## config.mk

```make
export PLATFORM = ihp-sg13g2
export DESIGN_NAME = fetch_unit
export DESIGN_NICKNAME = d
export VERILOG_FILES = /design/src/rtl/fetch_unit.sv
export SDC_FILE = /design/constraint.sdc
export NUM_CORES = 1
export LEC_CHECK = 0
export BUFFER_PORTS_ARGS = -buffer_cell sg13g2_buf_2
export CORE_ASPECT_RATIO = 0.6
export CORE_MARGIN = 22
export CORE_UTILIZATION = 60
export CTS_CLUSTER_SIZE = 8
export DETAILED_ROUTE_END_ITERATION = 10
export PLACE_DENSITY_LB_ADDON = 0.25
export SLEW_MARGIN = 10
export SYNTH_ARGS = -nofsm -noshare
export SYNTH_HDL_FRONTEND = slang
export SYNTH_SLANG_ARGS = --single-unit
```

## constraint.sdc

```tcl
create_clock -name clk -period 4.4 [get_ports clk]
set_input_delay 0.44 -clock clk [delete_from_list [all_inputs] [get_ports clk]]
set_output_delay 0.44 -clock clk [all_outputs]
set_load 0.02 [all_outputs]
```

## src/rtl/fetch_unit.sv

```systemverilog
`default_nettype none
// ============================================================================
// Module      : fetch_unit
// Description : MIPS F-stage front end. Program counter, next-PC selection
//               with architectural delay slots, F/D register and fetch count.
//               FETCH_ADDR_CHECK_EN enables the fetch address fault (F_exc).
// Revision    : 1.0 - initial release
// ============================================================================
module fetch_unit #(
    parameter logic [31:0] PC_RESET = 32'h0000_3000,
    parameter int unsigned IM_WORDS = 4096
) (
    input  logic        clk,
    input  logic        reset,
    input  logic        stall,
    input  logic [1:0]  D_npc_sel,
    input  logic        D_br_taken,
    input  logic [31:0] D_rs_data,
    input  logic [31:0] F_instr,
    output logic [31:0] F_PC,
    output logic [31:0] D_PC,
    output logic [31:0] D_instr,
    output logic        D_valid,
    output logic [31:0] fetch_cnt,
    output logic        F_exc
);

    localparam logic [1:0] c_sel_seq = 2'b00;
    localparam logic [1:0] c_sel_br  = 2'b01;
    localparam logic [1:0] c_sel_j   = 2'b10;
    localparam logic [1:0] c_sel_jr  = 2'b11;

`ifdef FETCH_ADDR_CHECK_EN
    localparam logic c_check_en = 1'b1;
`else
    localparam logic c_check_en = 1'b0;
`endif

    // 33-bit bounds so an image ending at the top of the address space cannot overflow
    localparam logic [32:0] c_im_lo = {1'b0, PC_RESET};
    localparam logic [32:0] c_im_hi = c_im_lo + (33'(IM_WORDS) << 2);

    logic [31:0] r_f_pc;
    logic [31:0] r_d_pc;
    logic [31:0] r_d_instr;
    logic        r_d_valid;
    logic [31:0] r_fetch_cnt;

    logic        w_redirect;
    logic [31:0] w_pc_plus4;
    logic [31:0] w_imm_ext;
    logic [31:0] w_br_target;
    logic [31:0] w_j_target;
    logic [31:0] w_npc;
    logic        w_addr_fault;
    logic        w_f_exc;

    assign w_redirect = r_d_valid &
                        ((D_npc_sel == c_sel_j) ||
                         (D_npc_sel == c_sel_jr) ||
                         ((D_npc_sel == c_sel_br) && D_br_taken));

    assign w_pc_plus4  = r_f_pc + 32'd4;
    assign w_imm_ext   = {{14{r_d_instr[15]}}, r_d_instr[15:0], 2'b00};
    assign w_br_target = r_d_pc + 32'd4 + w_imm_ext;
    assign w_j_target  = {r_d_pc[31:28], r_d_instr[25:0], 2'b00};

    always_comb begin
        w_npc = w_pc_plus4;
        if (w_redirect) begin
            case (D_npc_sel)
                c_sel_br:  w_npc = w_br_target;
                c_sel_j:   w_npc = w_j_target;
                c_sel_jr:  w_npc = D_rs_data;
                c_sel_seq: w_npc = w_pc_plus4;
                default:   w_npc = w_pc_plus4;
            endcase
        end
    end

    assign w_addr_fault = (r_f_pc[1:0] != 2'b00) ||
                          ({1'b0, r_f_pc} < c_im_lo) ||
                          ({1'b0, r_f_pc} >= c_im_hi);
    assign w_f_exc      = c_check_en & w_addr_fault;

    // A faulting fetch still advances the PC but enters D as an uncounted bubble
    always_ff @(posedge clk or posedge reset) begin
        if (reset) begin
            r_f_pc      <= PC_RESET;
            r_d_pc      <= PC_RESET;
            r_d_instr   <= 32'h0000_0000;
            r_d_valid   <= 1'b0;
            r_fetch_cnt <= 32'h0000_0000;
        end else if (!stall) begin
            r_f_pc <= w_npc;
            r_d_pc <= r_f_pc;
            if (w_f_exc) begin
                r_d_instr <= 32'h0000_0000;
                r_d_valid <= 1'b0;
            end else begin
                r_d_instr   <= F_instr;
                r_d_valid   <= 1'b1;
                r_fetch_cnt <= r_fetch_cnt + 32'd1;
            end
        end
    end

    assign F_PC      = r_f_pc;
    assign D_PC      = r_d_pc;
    assign D_instr   = r_d_instr;
    assign D_valid   = r_d_valid;
    assign fetch_cnt = r_fetch_cnt;
    assign F_exc     = w_f_exc;

endmodule
`default_nettype wire

```

# Word level (Yosys, flattened, before mapping)
# Index checks and enable logic that the tools add are counted.
# totals
elab_cells,19
romBits,0
ff_bits,129
out_inout_bits,130
inputBits,70
mem_bits_rw,0
mem_count,0
latchBits,0
# classes
reduce_logical,4
addsub,4
n_div,0
muxes,2
magnitude_cmp,0
bitwise_logic,1
n_mul,0
shifts,0
n_eq_ne,3
# ops
op,count
32-bit case mux with 4 select lines,1
"32-bit by 3-bit adder with 32-bit output, second input constant",2
"32-bit by 1-bit adder with 32-bit output, second input constant",1
32-bit adder,1
32-bit 2-to-1 mux,1
"2-bit equality test, second input constant",2
"2-bit by 1-bit equality test with 1-bit output, second input constant",1
2-bit zero test,1
1-bit logical OR,2
1-bit bitwise AND,1
1-bit logical AND,1

# Longest topological paths before layout
# Gate-level depths: netlist (run 1).
# logic_depth
depth_word,5
ltp_mapped,16
mapped_depth_nobuf,10

# Worst setup path before layout (run 1)
# OpenSTA, ideal clock, no wires.
# synth_timing
path_kind,input to register
start,input stall
end,"register r_fetch_cnt[31], in the netlist fetch_cnt[31]"
path_stages,14
path_slack_ps,2114
arrival_ps,2162
required_ps,4276
setup_ps,124
path_buffers,4
cell_sequence,nor2b_2 -> and4_1 -> buf_2 -> and4_1 -> and4_2 -> and3_2 -> and2_2 -> buf_8 -> and4_1 -> buf_8 -> and3_2 -> buf_8 -> nand4_1 -> xnor2_1
# synth_lines
element,line,source
start: declaration,15,"input logic stall,"
end signal: assignment,103,r_fetch_cnt <= r_fetch_cnt + 32'd1;
end: declaration,47,logic [31:0] r_fetch_cnt;

# Worst setup path in the final report (run 1)
# layout_timing
start,"register r_d_instr[0], in the netlist D_instr[0]"
end,"register r_f_pc[27], in the netlist F_PC[27]"
# layout_via
elab_chain_cells,3
# layout_lines
element,line,source
start: declaration,45,logic [31:0] r_d_instr;
start signal: assignment,101,r_d_instr <= F_instr;
32-bit adder,65,assign w_br_target = r_d_pc + 32'd4 + w_imm_ext;
32-bit case mux with 4 select lines,71,case (D_npc_sel)
32-bit 2-to-1 mux,70,if (w_redirect) begin
end signal: assignment,95,r_f_pc <= w_npc;
end: declaration,43,logic [31:0] r_f_pc;
# Every way passes these cells.
# A chain may end at the register's enable or synchronous reset.

==> results_dict.tcl, run 1 <==
set metrics [dict create \
    row_count 32 \
    fin_util_pct 74.3 \
    max_freq_ghz 0.419 \
    drv_slew 0 \
    drt_iter0_drc 635 \
    yosysWarnings 1 \
    drv_fanout 1 \
    synth_area_um2 15400 \
    wl_metal4_um 1630 \
    ioPinCount 200 \
    die_area_um2 42100 \
    ir_drop_mv 4.91 \
    yosys.cell_count.top_type "dfrbpq_1" \
    dp_slack_ps 1980 \
    dr.pass1.iters 4 \
    h-tree-depth 5 \
    power_density_nw_per_um2 246 \
    numPortBuffers 198 \
    worstSetupEndpointType "register" \
    cp.arrival_ps 2630 \
    tightest_slew_ps 584 \
    cts_setup_buffers 0 \
    clk_pin_slew_worst_paths_ps 30 \
    hold_viol_final 0 \
    path_max_fanout 6 \
    ys_types 35 \
    hold_path_class "in -> reg" \
    drive_gt1_share_pct 20.2 \
    grt_max_degree 17 \
    hpwl_um 30600 \
    synthTopCellsByArea "dfrbpq_1, mux2_1, o21ai_1" \
    post_cts_resized 0 \
    synth-seq-cells 129 \
    synth_xor_area_share_pct 6.90 \
    rsz0062_at_grt "false" \
    synth.area.mux_share_pct 8.62 \
    area_growth_syn_to_layout_pct 20.8 \
    path_class "reg -> reg" \
    cts_buffers 49 \
    synth_comb_area_leader "simple AND/OR/NAND/NOR gates" \
    cts_hold_buf 0 \
    cts_tree "built" \
    postSynthCellCount 1015 \
    avgViaCountPerCell 6.55 \
    die_h_um 168 \
    drc 0 \
    yosysTopAreaCell "dfrbpq_1" \
    cts.sinks 129 \
    cts_buffer_depth 3 \
    violations "fanout limit" \
    timing.hold.ws_ps 264 \
    maxCapViolations 0 \
    coreArea_um2 25000 \
    synth_top_area_share_pct 41.1 \
    outcome "finished with violations" \
    synth.yosys.seq_area_share_pct 41.1 \
    metal2Wirelength_um 18800 \
    antenna_found_initial 0 \
    synth-simple-area-share_pct 21.5 \
    synth_compound_area_share_pct 15.3 \
    ys.flop_type "dfrbpq_1" \
    metal3_length_um 18600 \
    grt_pass1_wl_um 59600 \
    grt_util_all_layers_pct 12.2 \
    synth_common_cells "dfrbpq_1, o21ai_1, nand2_1" \
    avgRoutedWirePerCell_um 31.0 \
    fin_tns_setup_ps 0 \
    vias 8254 \
    clockRootBuffer "buf_8" \
    power_w 0.00456 \
    post-route-min-period_ps 2390 \
    die_w_um 251 \
    gp_congestion 0.569 \
    p_leak_nw 535 \
    fin_nets 1331 \
    cp-start-kind "register" \
    num_tap_cells 0 \
    setup_viol 0 \
    clkLatencyLatePin_ps 370 \
    antenna_left 0 \
    period_share_pct 54.3 \
    finClkSkew_ps 8.27 \
    cp.required_ps 4640 \
    syn_avg_cell_area_um2 15.1 \
    n_antenna_cell 0 \
    grt_pass1_vias 8434 \
    slew_headroom_pct 76.7 \
    synth_fp_nets 1085 \
    setup_ws_ps 2010 \
    grt-ovfl-total 0 \
    wl_um 39100 \
    start_util_pct 61.6 \
]
-- per-stage QoR --
step | area, µm² | cells
after floorplan | 15400 | 1015
after global placement | 17000 | 1210
after detailed placement | 17000 | 1210
after CTS | 18600 | 1260
after global routing | 18600 | 1260
final | 18600 | 1260
-- area by class of cell --
class / count / area (µm²)
clock inverters: 1 / 5.44
flip-flops and latches: 129 / 6320
clock buffers: 49 / 1500
tie cells: 1 / 7.26
inverters: 44 / 240
repair buffers: 287 / 2440
fillers: 1124 / 6410
multi-input cells: 749 / 8040
-- power by group --
group          switching (W)  internal [W]
combinational       0.000628      0.000434
sequential          0.000155       0.00181
clock               0.000454       0.00108
-- cells in the final DEF (no fill, tap or decap), types with 17 or more instances in the layout --
| master | netlist | routed |
|---|---|---|
| buf_2 | 7 | 198 |
| dfrbpq_1 | 129 | 129 |
| o21ai_1 | 96 | 96 |
| nand2_1 | 95 | 95 |
| buf_1 | 80 | 89 |
| mux2_1 | 73 | 73 |
| a21oi_1 | 69 | 69 |
| nor2_1 | 55 | 55 |
| xnor2_1 | 51 | 51 |
| inv_1 | 44 | 45 |
| nand3_1 | 42 | 42 |
| nor3_1 | 35 | 35 |
| buf_8 | 5 | 33 |
| nand2b_1 | 29 | 29 |
| and2_1 | 24 | 24 |
| a22oi_1 | 24 | 24 |
| xor2_1 | 22 | 22 |
| a21o_1 | 22 | 22 |
| a221oi_1 | 22 | 22 |
| nand4_1 | 17 | 17 |
-- sequential cells by signal (all words and copies together) (netlist names) --
| register | count |
|---|---|
| D_instr | 32 |
| D_valid | 1 |
| F_PC | 32 |
| D_PC | 32 |
| fetch_cnt | 32 |
-- critical path: stages, from the launching register on --
cell	delay, ps
dfrbpq_1	210
nor2_2	120
a221oi_1	140
o21ai_1	280
a21oi_1	210
a21o_1	210
a221oi_1	490
o21ai_1	210
mux2_1	190
xnor2_1	110
o21ai_1	90
-- path summary, 6_finish.rpt --
path,startpoint,to,slack (ps),depth (start not counted)
setup / recovery,D_instr[0],F_PC[27],2010,10
hold / removal,F_instr[8],D_instr[8],260,2
setup reg to reg,D_instr[0],F_PC[27],2010,10
hold reg to reg,fetch_cnt[31],fetch_cnt[31],270,1
max in group asynchronous,reset,D_instr[0],3020,6
min in group asynchronous,reset,D_PC[19],410,2
-- kinds of logic after synthesis --
logic type / Yosys count
AND/OR/NAND/NOR: 370
other: 1
multiplexers: 73
XOR/XNOR: 73
flip-flops: 129
buffers and inverters: 136
AO/OA/AOI/OAI: 233
-- per-layer routing --
layer   GRT usage, %  share of wire (%)  up-vias
Metal5             0               0.16        -
Metal1             -                  -     4119
Metal4        0.0836                4.2        8
Metal2          28.5                 48     3807
Metal3          20.9                 48      320
(Power assumes the default switching activity.)
==> inputs of run 2 (changes only) <==
--- a/config.mk
+++ b/config.mk
@@ -8,7 +8,7 @@
 export BUFFER_PORTS_ARGS = -buffer_cell sg13g2_buf_2
 export CORE_ASPECT_RATIO = 0.6
 export CORE_MARGIN = 22
-export CORE_UTILIZATION = 60
+export CORE_UTILIZATION = 51
 export CTS_CLUSTER_SIZE = 8
 export DETAILED_ROUTE_END_ITERATION = 10
 export PLACE_DENSITY_LB_ADDON = 0.25
==> constraint.sdc (replaced) <==
create_clock -name clk -period 1.93 [get_ports clk]
set_input_delay 0.193 -clock clk [delete_from_list [all_inputs] [get_ports clk]]
set_output_delay 0.193 -clock clk [all_outputs]
set_load 0.02 [all_outputs]
==> results_dict.tcl, run 2 (synthesis results as in run 1) <==
set metrics [dict create \
    outcome "finished with violations" \
    violations "fanout limit, setup timing" \
    tightest_slew_ps 414 \
    worstSetupEndpointType "register" \
    numPortBuffers 198 \
    hold-path-cell-count 2 \
    ioPinCount 200 \
    cp_cell_sequence "nand2_2 > a221oi_1 > o21ai_1 > buf_2 > a21oi_2 > or3_1 > a221oi_1 > buf_1 > buf_1 > or2_1 > a221oi_1 > mux2_1 > a21oi_1" \
    wl_um 42300 \
    cts_buffers 49 \
    clkLatencyLatePin_ps 370 \
    fin_area_um2 19900 \
    cts.sinks 129 \
    clockRootBuffer "buf_8" \
    final_cell_mix "buf_2, buf_1, dfrbpq_1, o21ai_1, nand2_1" \
    n_antenna_cell 0 \
    maxCapViolations 0 \
    drt_iter0_drc 525 \
    seq_area_um2 6330 \
    path_max_fanout 5 \
    crit_top_cell "a221oi_1" \
    rr_worst_depth 13 \
    period_share_pct 102 \
    cp-start-kind "register" \
    drc 0 \
    start_util_pct 51.9 \
    drive_gt1_share_pct 21.5 \
    hold_viol_final 0 \
    die_h_um 178 \
    slew_headroom_pct 83.5 \
    ir_drop_mv 20.7 \
    avgRoutedWirePerCell_um 30.2 \
    dr.pass1.iters 5 \
    fill_cells 1473 \
    power_w 0.0107 \
    gp_congestion 0.565 \
    multiInputGateArea_um2 8130 \
    dp_cells 1301 \
    hold_path_class "in -> reg" \
    die_w_um 268 \
    fin_tns_setup_ps -44.1 \
    setup_ws_ps -35.1 \
    grt_pass1_wl_um 63200 \
    die_area_um2 47800 \
    setup_viol 2 \
    antenna_found_initial 0 \
    worst_path_largest_cell_delay_ps 220 \
    hpwl_um 33300 \
    clk_pin_slew_worst_paths_ps 30 \
    cts_tree "built" \
    fin_nets 1469 \
    vias 8813 \
    cp.arrival_ps 2200 \
    grt_util_all_layers_pct 11.4 \
    area_growth_syn_to_layout_pct 29.6 \
    coreArea_um2 29600 \
    cp.required_ps 2170 \
    num_tap_cells 0 \
    worst_path_max_delay_cell "a221oi_1" \
    p_leak_nw 747 \
    h-tree-depth 5 \
    final_common_cell "buf_2" \
    grt_pass1_vias 9015 \
    finClkSkew_ps 9.43 \
    placed_area_um2 17700 \
    layoutNonFillerInstCount 1398 \
    drv_fanout 1 \
    rrSetupSlack_ps -40 \
    cts_buffer_depth 3 \
    power_density_nw_per_um2 536 \
    path_class "reg -> reg" \
    drv_slew 0 \
    max_freq_ghz 0.509 \
    post-route-min-period_ps 1970 \
    grt-ovfl-total 0 \
    grt_max_degree 17 \
    avgViaCountPerCell 6.30 \
    antenna_left 0 \
    row_count 35 \
    rsz0062_at_grt "true" \
]
run 2: cell type report:
cell class                      count  area share, %
Inverter                           44           1.22
Clock inverter                      1         0.0273
Sequential cell                   129           31.8
Clock buffer                       49           7.55
Timing Repair Buffer              425           18.5
Multi-Input combinational cell    749           40.8
Tie cell                            1         0.0364
run 2: path summary, 6_finish.rpt:
path,start,end
setup / recovery,D_instr[1],F_PC[18]
hold / removal,F_instr[6],D_instr[6]
setup reg to reg,D_instr[1],F_PC[18]
hold reg to reg,fetch_cnt[31],fetch_cnt[31]
max in group asynchronous,reset,fetch_cnt[30]
min in group asynchronous,reset,D_PC[27]
run 2: power by group:
group          switching [W]  internal (W)  total [W]
Sequential          0.000295       0.00414    0.00443
Clock                0.00103       0.00245    0.00349
Combinational        0.00159       0.00117    0.00275
run 2: worst max-delay path: cells and delay by family (launching register included):
family          cells  cell delay [ps]
compound gates      6              820
buf+inv             3              290
flops               1              200
mux                 1              200
simple gates        3              330
run 2: per-layer routing:
layer | GRT usage [%] | vias to the layer above | wire length [µm]
Metal5 | 0 | - | 117
Metal4 | 0.0373 | 18 | 1380
Metal3 | 20.4 | 276 | 20600
Metal2 | 25.8 | 4135 | 20100
Metal1 | - | 4384 | -
run 2: timing repair:
| item | in CTS | in global routing |
|---|---|---|
| endpoints found under the hold margin | 21 | 3 |
| resized for setup | 5 | 23 |
| pin swaps | 5 | 29 |
| hold buffers | 21 | 3 |
| setup buffers | 2 | 23 |
| endpoints found under the setup margin | 15 | 30 |
run 2: through the flow:
step                setup WS [ps]  utilization, %  hold WS (ps)
global placement            -1.09            59.9           261
CTS                         -16.6            66.3          1.99
detailed placement          -67.5            59.9           264
floorplan                    -225               -           274
finish                      -35.1            67.3          22.8
global route                 -117            67.3          1.73
==> inputs of run 3 (changes only) <==
--- a/config.mk
+++ b/config.mk
@@ -5,10 +5,11 @@
 export SDC_FILE = /design/constraint.sdc
 export NUM_CORES = 1
 export LEC_CHECK = 0
+export ABC_AREA = 1
 export BUFFER_PORTS_ARGS = -buffer_cell sg13g2_buf_2
 export CORE_ASPECT_RATIO = 0.6
 export CORE_MARGIN = 22
-export CORE_UTILIZATION = 51
+export CORE_UTILIZATION = 50
 export CTS_CLUSTER_SIZE = 8
 export DETAILED_ROUTE_END_ITERATION = 10
 export PLACE_DENSITY_LB_ADDON = 0.25
==> results_dict.tcl, run 3 <==
set metrics [dict create \
    final_common_cell "buf_1" \
    max_freq_ghz 0.352 \
    gp_congestion 0.543 \
    numPortBuffers 198 \
    postSynthCellCount 931 \
    worst_path_largest_cell_delay_ps 190 \
    grt-ovfl-total 0 \
    grt_pass1_wl_um 58400 \
    cp.arrival_ps 3060 \
    avgViaCountPerCell 5.76 \
    ys.flop_type "dfrbpq_1" \
    rsz0062_at_grt "true" \
    die_area_um2 44000 \
    violations "fanout limit, setup timing" \
    start_util_pct 51.2 \
    synth-seq-cells 129 \
    clockRootBuffer "buf_8" \
    worstSetupEndpointType "register" \
    rr_worst_depth 35 \
    fin_tns_setup_ps -10050 \
    die_w_um 257 \
    final_cell_mix "buf_1, buf_2, dfrbpq_1, o21ai_1, nand2_1" \
    synth_top_area_share_pct 46.6 \
    period_share_pct 147 \
    setup_viol 26 \
    synth_common_cells "nand2_1, dfrbpq_1, o21ai_1" \
    wl_um 38600 \
    yosys.cell_count.top_type "nand2_1" \
    hold_viol_final 0 \
    cts_tree "built" \
    post-route-min-period_ps 2840 \
    hp-start "F_instr[19]" \
    fin_util_pct 73.3 \
    synth_fp_nets 1001 \
    slew_headroom_pct 79.1 \
    r2r-end "F_PC[12]" \
    drive_gt1_share_pct 25.1 \
    synth_area_um2 13500 \
    syn_avg_cell_area_um2 14.6 \
    antenna_found_initial 0 \
    die_h_um 172 \
    maxCapViolations 0 \
    cp.required_ps 2150 \
    yosysTopAreaCell "dfrbpq_1" \
    timing.hold.ws_ps 19.7 \
    num_tap_cells 0 \
    ioPinCount 200 \
    outcome "finished with violations" \
    p_leak_nw 594 \
    path_class "reg -> reg" \
    fill_cells 1214 \
    yosysWarnings 1 \
    grt_use_metal4_pct 0.784 \
    dr.pass1.iters 5 \
    coreArea_um2 26500 \
    vias 8472 \
    min_to "D_instr[19]" \
    synthTopCellsByArea "dfrbpq_1, o21ai_1, nand2_1" \
    power_density_nw_per_um2 515 \
    fin_nets 1541 \
    h-tree-depth 5 \
    area_growth_syn_to_layout_pct 43.2 \
    finClkSkew_ps 8.85 \
    drv_fanout 1 \
    ys_types 30 \
    top_usage_layer "Metal2" \
    grt_pass1_vias 8653 \
    clk_pin_slew_worst_paths_ps 30 \
    setup_ws_ps -913 \
    drc 0 \
    avgRoutedWirePerCell_um 26.2 \
    synth.yosys.seq_area_share_pct 46.6 \
    drv_slew 0 \
    hold-path-cell-count 2 \
    ir_drop_mv 13.0 \
    grt_use_metal2_pct 28.6 \
    row_count 33 \
    grt_util_all_layers_pct 11.5 \
    power_w 0.00999 \
    cp-start-kind "register" \
    tightest_slew_ps 524 \
    path_max_fanout 2 \
    hold_path_class "in -> reg" \
    cts.sinks 129 \
    grt_use_metal3_pct 17.8 \
    cts_buffer_depth 3 \
    worst_path_max_delay_cell "dfrbpq_2" \
    drt_iter0_drc 634 \
    hpwl_um 28700 \
    grt_max_degree 17 \
    cts_buffers 49 \
    antenna_left 0 \
    clkLatencyLatePin_ps 370 \
    rrSetupSlack_ps -910 \
    n_antenna_cell 0 \
    r2r_start "F_PC[3]" \
    crit_top_cell "buf_1" \
]
run 3: changes by cell type after synthesis, sizes merged, moves of 27 or more:
cell,before,now
nor2,57,88
inv,44,114
mux2,73,26
nor3,35,8
nand2,95,146
buf,92,38
run 3: worst max path at each step:
stage	cells past startpoint	start	end	slack, ps
after detailed placement	34	F_PC[5]	F_PC[31]	-680
after floorplan	34	F_PC[2]	F_PC[31]	-700
after CTS	34	F_PC[3]	F_PC[31]	-640
final	35	F_PC[3]	F_PC[12]	-910
after global routing	35	F_PC[3]	F_PC[12]	-1080
after global placement	34	F_PC[3]	F_PC[31]	-570
run 3: worst max-delay path: cells and delay by family (launching register included):
| kind | cells | cell delay [ps] |
|---|---|---|
| AO/OA/AOI/OAI | 1 | 80 |
| buffers and inverters | 24 | 1580 |
| AND/OR/NAND/NOR | 10 | 840 |
| flip-flops | 1 | 190 |
run 3: metal layers:
layer / up-vias / share of wire [%] / routed length (µm)
Metal4: 2 / 5.8 / 2240
Metal1: 4255 / - / -
Metal3: 354 / 43 / 16400
Metal2: 3861 / 52 / 19900
Metal5: - / 0.0052 / 2
run 3: where the power goes:
part	switching, W	internal [W]
Sequential	0.000220	0.00406
Combinational	0.00132	0.000908
Clock	0.00103	0.00245
run 3: cells by family after synthesis:
| family | share of synthesized area [%] |
|---|---|
| and+or+nand+nor | 21.3 |
| DFF | 46.6 |
| buffers and inverters | 6.71 |
| muxes | 3.48 |
| xor gates and xnor gates | 7.28 |
| AOI/OAI and AO/OA | 14.5 |
| other | 0.0536 |
run 3: what timing repair did:
item | CTS | global route
hold buffers | 9 | 1
endpoints found under the setup margin | 21 | 32
hold endpoints to repair | 9 | 1
setup buffers | 105 | 44
pin swaps | 10 | 36
gates resized for setup | 8 | 64
run 3: cell type report:
type                    instances  area (µm²)  share of cell area (%)
repair buffers                527        4410                    22.8
clock inverters                 1        5.44                  0.0281
tie cells                       1        7.26                  0.0374
flip-flops and latches        129        6330                    32.6
inverters                     114         644                    3.32
multi-input cells             649        6500                    33.5
clock buffers                  49        1500                    7.75
run 3: through the flow:
stage	setup WS, ps	cells	cell area (µm²)
2_1_floorplan	-699	931	13600
3_3_place_gp	-571	1330	16900
3_5_place_dp	-684	1330	16900
4_1_cts	-644	1487	19300
5_1_grt	-1080	1470	19400
6_report	-913	1470	19400
